$ cat src/rtl/alu_share_arbiter.sv
// Round-robin arbiter sharing one combinational ALU between N_REQ requesters.
// Registered operand issue, one settle cycle, registered result with per-requester valid.
module alu_share_arbiter #(
  parameter int N_REQ  = 2,
  parameter int N_BITS = 16
) (
  input  logic                    clk,
  input  logic                    rst,
  input  logic [N_REQ-1:0]        req,
  input  logic [N_REQ*N_BITS-1:0] req_a,
  input  logic [N_REQ*N_BITS-1:0] req_b,
  input  logic [N_REQ*3-1:0]      req_op,
  output logic [N_REQ-1:0]        gnt,
  output logic [N_REQ-1:0]        rsp_valid,
  output logic [N_BITS-1:0]       rsp_result,
  output logic                    rsp_overflow,
  output logic                    busy,
  output logic [N_BITS-1:0]       alu_a,
  output logic [N_BITS-1:0]       alu_b,
  output logic [2:0]              alu_op,
  input  logic [N_BITS-1:0]       alu_result,
  input  logic                    alu_overflow
);

  localparam int PW = (N_REQ > 1) ? $clog2(N_REQ) : 1;

  typedef enum logic [1:0] {IDLE, EXEC, RESP} state_t;

  state_t          state, state_nx;
  logic [PW-1:0]   ptr, owner;
  logic [PW-1:0]   winner;
  logic            found;
  logic [N_BITS-1:0] win_a, win_b;
  logic [2:0]      win_op;

  // Rotating priority scan starting at ptr; first set bit wins.
  always_comb begin
    winner = '0;
    found  = 1'b0;
    win_a  = '0;
    win_b  = '0;
    win_op = '0;
    for (int unsigned k = 0; k < N_REQ; k++) begin
      int unsigned idx;
      idx = (int'(ptr) + k) % N_REQ;
      if (!found && req[idx]) begin
        found  = 1'b1;
        winner = PW'(idx);
        win_a  = req_a[idx*N_BITS +: N_BITS];
        win_b  = req_b[idx*N_BITS +: N_BITS];
        win_op = req_op[idx*3 +: 3];
      end
    end
  end

  always_ff @(posedge clk) begin
    if (rst) state <= IDLE;
    else     state <= state_nx;
  end

  always_comb begin
    state_nx = state;
    case (state)
      IDLE:    if (found) state_nx = EXEC;
      EXEC:    state_nx = RESP;
      RESP:    state_nx = IDLE;
      default: state_nx = IDLE;
    endcase
  end

  always_ff @(posedge clk) begin
    if (rst) begin
      ptr          <= '0;
      owner        <= '0;
      alu_a        <= '0;
      alu_b        <= '0;
      alu_op       <= '0;
      rsp_result   <= '0;
      rsp_overflow <= 1'b0;
    end else begin
      case (state)
        IDLE: if (found) begin
          owner  <= winner;
          alu_a  <= win_a;
          alu_b  <= win_b;
          alu_op <= win_op;
        end
        EXEC: begin
          rsp_result   <= alu_result;
          rsp_overflow <= alu_overflow;
        end
        RESP: ptr <= (owner == PW'(N_REQ-1)) ? '0 : owner + 1'b1;
        default: ;
      endcase
    end
  end

  always_comb begin
    gnt       = '0;
    rsp_valid = '0;
    busy      = 1'b0;
    case (state)
      EXEC: begin
        gnt[owner] = 1'b1;
        busy       = 1'b1;
      end
      RESP: begin
        rsp_valid[owner] = 1'b1;
        busy             = 1'b1;
      end
      default: ;
    endcase
  end

endmodule

$ cat config.mk
export PLATFORM = ihp-sg13g2
export DESIGN_NAME = alu_share_arbiter
export DESIGN_NICKNAME = d
export VERILOG_FILES = /design/src/rtl/alu_share_arbiter.sv
export SDC_FILE = /design/constraint.sdc
export NUM_CORES = 1
export LEC_CHECK = 0
export BUFFER_PORTS_ARGS = -buffer_cell sg13g2_buf_2
export CAP_MARGIN = 20
export CORE_MARGIN = 20
export CORE_UTILIZATION = 25
export DETAILED_ROUTE_END_ITERATION = 16
export PLACE_DENSITY = 0.44
export SLEW_MARGIN = 15
export SYNTH_ARGS = -nofsm -noshare
export SYNTH_HDL_FRONTEND = slang
export SYNTH_SLANG_ARGS = --single-unit
$ cat constraint.sdc
create_clock -name clk -period 1 [get_ports clk]
set_input_delay 0.05 -clock clk [delete_from_list [all_inputs] [get_ports clk]]
set_output_delay 0.05 -clock clk [all_outputs]
set_load 0.05 [all_outputs]
==> flow_metrics.py, run 1 <==
metrics = {
    "global_route": {
        "grt_max_degree": 9,
        "antenna_found_initial": 0,
        "first_global_vias": 2808,
        "grtUsageTotal_pct": 5.63,
        "grt_pass1_wl_mm": 20.5,
        "overflow": 0,
    },
    "detailed_routing": {
        "wire_per_inst_um": 27.9,
        "wl_metal4_um": 53,
        "drt_first_pass_iters": 4,
        "wl_metal3_mm": 6.97,
        "drt-metal2-wl_mm": 6.97,
        "drc": 0,
        "routed_wl_mm": 14.0,
        "drtIter0Drc": 69,
        "viasPerCell": 4.96,
        "dr_total_vias": 2492,
        "ant_nets": 0,
    },
    "worst_setup_path": {
        "cp-end-kind": "register",
        "worstPathCellList": "or2_2 -> or2_1 -> buf_8 -> buf_1 -> a221oi_1 -> nor3_2",
        "cp.arrival_ps": 1040,
        "rr_startpoint": "state[1]",
        "critPathLaunch": "state[1]",
        "path_class": "register to register",
        "slowest_stage": "dfrbpq_1",
        "endpoint": "alu_b[5]",
        "rr_worst_depth": 6,
        "cp.required_ps": 1060,
        "cp-start-kind": "register",
        "reg2reg_to": "alu_b[5]",
        "cp_max_fo": 7,
        "regToRegSetupSlack_ps": 10,
        "slowest_delay_ps": 170,
    },
    "floorplan": {
        "io_pins": 148,
        "core_area_um2": 19200,
        "die_area_um2": 33000,
        "initial_core_util_pct": 26.1,
        "fp.dieW_um": 182,
        "chipHeight_um": 182,
        "taps": 0,
        "row_count": 36,
    },
    "finish": {
        "final_cells": 502,
        "finish.utilization_pct": 37.9,
        "diodes": 0,
        "syn_to_final_growth_pct": 45.1,
        "nets": 595,
        "final.fill_count": 1270,
        "drive_gt1_share_pct": 44.2,
    },
    "logic_synthesis": {
        "syn_inst": 262,
        "ys_seq_elements": 56,
        "yosysSeqAreaShare_pct": 54.7,
        "syn_area_um2": 5010,
        "synth_cell_types": 19,
        "yosysWarnings": 1,
        "avgSynthCellArea_um2": 19.1,
    },
    "power_and_ir_drop": {
        "peakVddDrop_v": 0.0123,
        "powerDensity_nw_per_um2": 799,
        "leakagePower_nw": 780,
        "totalPowerFinal_mw": 5.81,
    },
    "clocking": {
        "cts.sinks": 56,
        "insertion_delay_ps": 180,
        "postCtsHoldBufs": 0,
        "cts_root_buf": "buf_8",
        "clkTransAtPathRegs_ps": 30,
        "cts_tree": "built",
        "numCtsBuffers": 9,
        "cts.path.max_buffers": 2,
        "htreeDepth": 3,
    },
    "sta": {
        "min_period_over_period_pct": 98.5,
        "slew_violations": 0,
        "finalSetupViolCount": 0,
        "drv_fanout": 0,
        "setup-tns-final_ps": 0,
        "finalCriticalPeriod_ps": 985,
        "hold_viol": 0,
        "slew_headroom_pct": 90.9,
        "max_freq_mhz": 1010,
        "rsz0062_at_grt": "yes",
        "skew_ps": 2.48,
        "max_slew.worst_pin.slew_ps": 227,
    },
    "placement": {
        "placedCellCount": 483,
        "place_congestion": 0.554,
        "portBuffers": 147,
        "hpwl_mm": 11.6,
    },
    "run_status": {
        "status": "completed",
    },
    "run": {
        "cap_violations": 0,
    },
    "min_path": {
        "min-delay-path-class": "input port to register",
        "min_path_cells": 3,
    },
}
power breakdown:
group / total (mW) / switching, mW / internal [mW]
registers: 3.35 / 0.0647 / 3.28
logic: 1.25 / 0.764 / 0.481
clock network: 1.22 / 0.553 / 0.664
worst min path at each step:
stage	from	end	slack, ps
6_report	alu_result[13]	rsp_result[13]	40
3_5_place_dp	alu_result[13]	rsp_result[13]	220
3_3_place_gp	alu_result[12]	rsp_result[12]	220
4_1_cts	alu_result[13]	rsp_result[13]	30
5_1_grt	alu_result[11]	rsp_result[11]	30
2_1_floorplan	alu_overflow	rsp_overflow	160
cell usage in the layout (no fill, tap or decap), types with 2 or more instances in the layout:
| master | netlist | final |
|---|---|---|
| buf_2 | 0 | 160 |
| dfrbpq_1 | 56 | 56 |
| tiehi | 1 | 56 |
| nor2_1 | 44 | 44 |
| nand2_1 | 37 | 37 |
| a221oi_1 | 34 | 34 |
| nor3_2 | 30 | 30 |
| buf_1 | 12 | 22 |
| a21oi_1 | 19 | 19 |
| buf_8 | 11 | 16 |
| buf_4 | 0 | 8 |
| nor3_1 | 4 | 4 |
| nand2b_2 | 0 | 2 |
| inv_1 | 2 | 2 |
| and2_1 | 2 | 2 |
| nor4_1 | 2 | 2 |
| buf_16 | 0 | 2 |
registers in the layout (all words and copies together) (netlist names):
| register | flops |
|---|---|
| alu_a | 16 |
| rsp_overflow | 1 |
| alu_b | 16 |
| rsp_result | 16 |
| alu_op | 3 |
| ptr | 1 |
| state | 2 |
| owner | 1 |
critical path, delay by kind of cell, from the launching register on:
| family | cells | cell delay [ps] |
|---|---|---|
| AO/OA/AOI/OAI | 1 | 130 |
| buffers and inverters | 2 | 180 |
| flip-flops | 1 | 170 |
| AND/OR/NAND/NOR | 3 | 380 |
routing by layer:
layer | part of all wire, % | up-vias | global-route usage (%)
Metal5 | 0 | - | 0
Metal2 | 50 | 1080 | 12.8
Metal3 | 50 | 9 | 10.0
Metal4 | 0.38 | 0 | 0
Metal1 | - | 1403 | -
synthesized netlist by cell type:
cell / number / area, µm²
or2_1: 1 / 9.07
nor4_1: 2 / 21.8
dfrbpq_1: 56 / 2740
a21oi_1: 19 / 172
nor3_1: 4 / 36.3
buf_8: 11 / 259
a21oi_2: 1 / 14.5
nor2_1: 44 / 319
nor2_2: 1 / 10.9
buf_1: 12 / 87.1
nand2_1: 37 / 269
nor3_2: 30 / 490
and2_1: 2 / 18.1
a221oi_1: 34 / 494
tiehi: 1 / 7.26
or2_2: 1 / 10.9
nor2b_2: 1 / 12.7
inv_1: 2 / 10.9
nand2b_1: 3 / 27.2
what timing repair did:
| action | 4_1_cts | 5_1_grt |
|---|---|---|
| setup buffers | 2 | 8 |
| resized for setup | 0 | 19 |
| endpoints found under the setup margin | 4 | 45 |
| pin swaps | 1 | 29 |
| gates cloned | 0 | 0 |
logic make-up after synthesis:
| family | after synthesis | share of synthesized area (%) |
|---|---|---|
| simple gates | 126 | 24.4 |
| buf+inv | 25 | 7.13 |
| compound gates | 54 | 13.6 |
| other cells | 1 | 0.145 |
| flops | 56 | 54.7 |
layout make-up:
class,count,area (µm²),area share (%)
Sequential cell,56,2740,37.7
Inverter,2,10.9,0.150
Clock buffer,9,212,2.92
Tie cell,56,406,5.59
Multi-Input combinational cell,180,1920,26.3
Timing Repair Buffer,199,1980,27.3
through the flow:
step	setup WS (ps)	hold WS, ps	cell area (µm²)
global route	-31.6	26.0	7270
floorplan	70.9	156	5410
detailed placement	5.28	224	6850
CTS	1.18	27.5	7080
finish	14.7	38.9	7270
global placement	33.6	224	6850
(Power assumes the default switching activity.)
==> run 2: changes to the inputs <==
--- a/config.mk
+++ b/config.mk
@@ -12,3 +12,2 @@
 export DETAILED_ROUTE_END_ITERATION = 16
-export PLACE_DENSITY = 0.44
 export SLEW_MARGIN = 15
@@ -17 +16,2 @@
 export SYNTH_SLANG_ARGS = --single-unit
+export TNS_END_PERCENT = 1
--- a/constraint.sdc
+++ b/constraint.sdc
@@ -3,2 +3,2 @@
 set_output_delay 0.05 -clock clk [all_outputs]
-set_load 0.05 [all_outputs]
+set_load 0.02 [all_outputs]
==> flow_metrics.py, run 2 (same netlist as run 1, synthesis figures left out) <==
metrics = {
    "clocking": {
        "clkTransAtPathRegs_ps": 30,
        "numCtsBuffers": 9,
        "cts.sinks": 56,
        "cts_root_buf": "buf_8",
        "cts_tree": "built",
        "cts.path.max_buffers": 2,
        "insertion_delay_ps": 180,
        "postCtsHoldBufs": 0,
        "htreeDepth": 3,
    },
    "floorplan": {
        "row_count": 36,
        "taps": 0,
        "fp.dieW_um": 182,
        "initial_core_util_pct": 26.1,
        "io_pins": 148,
        "core_area_um2": 19200,
        "chipHeight_um": 182,
        "die_area_um2": 33000,
    },
    "worst_setup_path": {
        "cp.arrival_ps": 1030,
        "regToRegSetupSlack_ps": 30,
        "rr_startpoint": "state[0]",
        "cp-start-kind": "register",
        "rr_worst_depth": 6,
        "critPathLaunch": "state[0]",
        "cp.required_ps": 1060,
        "path_class": "register to register",
        "cp-end-kind": "register",
        "cp_max_fo": 5,
    },
    "sta": {
        "slew_violations": 0,
        "whs_ps": 41.5,
        "finalSetupViolCount": 0,
        "max_freq_mhz": 1030,
        "setup-tns-final_ps": 0,
        "min_period_over_period_pct": 97.0,
        "setup_ws_ps": 29.9,
        "finalCriticalPeriod_ps": 970,
        "skew_ps": 2.70,
        "hold_viol": 0,
        "drv_fanout": 0,
        "max_slew.worst_pin.slew_ps": 250,
        "slew_headroom_pct": 90.0,
        "rsz0062_at_grt": "yes",
    },
    "finish": {
        "layout_commonest_cell": "buf_2",
        "biggestRegsByFlops": "alu_a x16, alu_b x16, rsp_result x16",
        "syn_to_final_growth_pct": 44.7,
        "layout_common_cells": "buf_2, tiehi, dfrbpq_1",
        "final_cells": 495,
        "nets": 588,
        "finish.utilization_pct": 37.8,
        "diodes": 0,
        "drive_gt1_share_pct": 44.8,
    },
    "global_route": {
        "first_global_vias": 2910,
        "overflow": 0,
        "grt_max_degree": 9,
        "antenna_found_initial": 0,
        "grtUsageTotal_pct": 5.64,
        "grt_pass1_wl_mm": 20.8,
    },
    "run": {
        "cap_violations": 0,
    },
    "min_path": {
        "min-delay-path-class": "input port to register",
        "min_path_cells": 3,
        "min_from": "alu_result[6]",
    },
    "power_and_ir_drop": {
        "powerDensity_nw_per_um2": 769,
        "leakagePower_nw": 785,
        "peakVddDrop_v": 0.00505,
    },
    "placement": {
        "placedCellCount": 483,
        "pre_cts_ws_ps": -77.7,
        "hpwl_mm": 11.4,
        "portBuffers": 147,
        "place_congestion": 0.563,
    },
    "detailed_routing": {
        "drc": 0,
        "drt-metal2-wl_mm": 7.35,
        "dr_total_vias": 2605,
        "routed_wl_mm": 13.8,
        "wire_per_inst_um": 27.9,
        "drt_first_pass_iters": 4,
        "wl_metal4_um": 154,
        "viasPerCell": 5.26,
        "drtIter0Drc": 88,
        "wl_metal3_mm": 6.31,
        "ant_nets": 0,
    },
    "run_status": {
        "status": "completed",
    },
}
run 2: cell type report:
type                       count  area, µm²
fill                        1244      11900
sequential                    56       2750
tie                           56        406
timing repair buffer         192       1960
multi-input combinational    180       1910
clock buffer                   9        212
inverter                       2       10.9
run 2: timing repair:
item	in CTS	in global routing
resized for setup	11	16
pin swaps	6	27
endpoints found under the setup margin	36	37
hold endpoints to repair	0	0
setup buffers	2	1
run 2: metal layers:
layer	up-vias	track usage (%)	share of wire [%]
Metal5	-	0	0
Metal4	0	0	1.1
Metal3	33	9.20	46
Metal2	1174	13.9	53
Metal1	1398	-	-
run 2: through the flow:
stage          total power, mW  instance area [µm²]
6_report                  5.58                 7250
4_1_cts                   5.60                 7130
3_5_place_dp              4.32                 6810
5_1_grt                   5.84                 7250
2_1_floorplan             3.93                 5410
3_3_place_gp              4.29                 6810
run 2: worst max-delay path: stages (launching register included):
cell      delay, ps
dfrbpq_2        180
or2_2           140
or2_2           160
buf_8           100
buf_8            80
a221oi_1        130
nor3_2           60
run 2: final timing paths:
path,end
worst max-delay path,alu_b[12]
worst min register to register,rsp_result[5]
worst max register to register,alu_b[12]
worst min-delay path,rsp_result[6]
run 2: report_power, final:
group	internal [mW]	switching [mW]	total (mW)
clock	0.663	0.533	1.20
sequential	3.28	0.0638	3.35
combinational	0.481	0.552	1.03
total	4.43	1.15	5.58
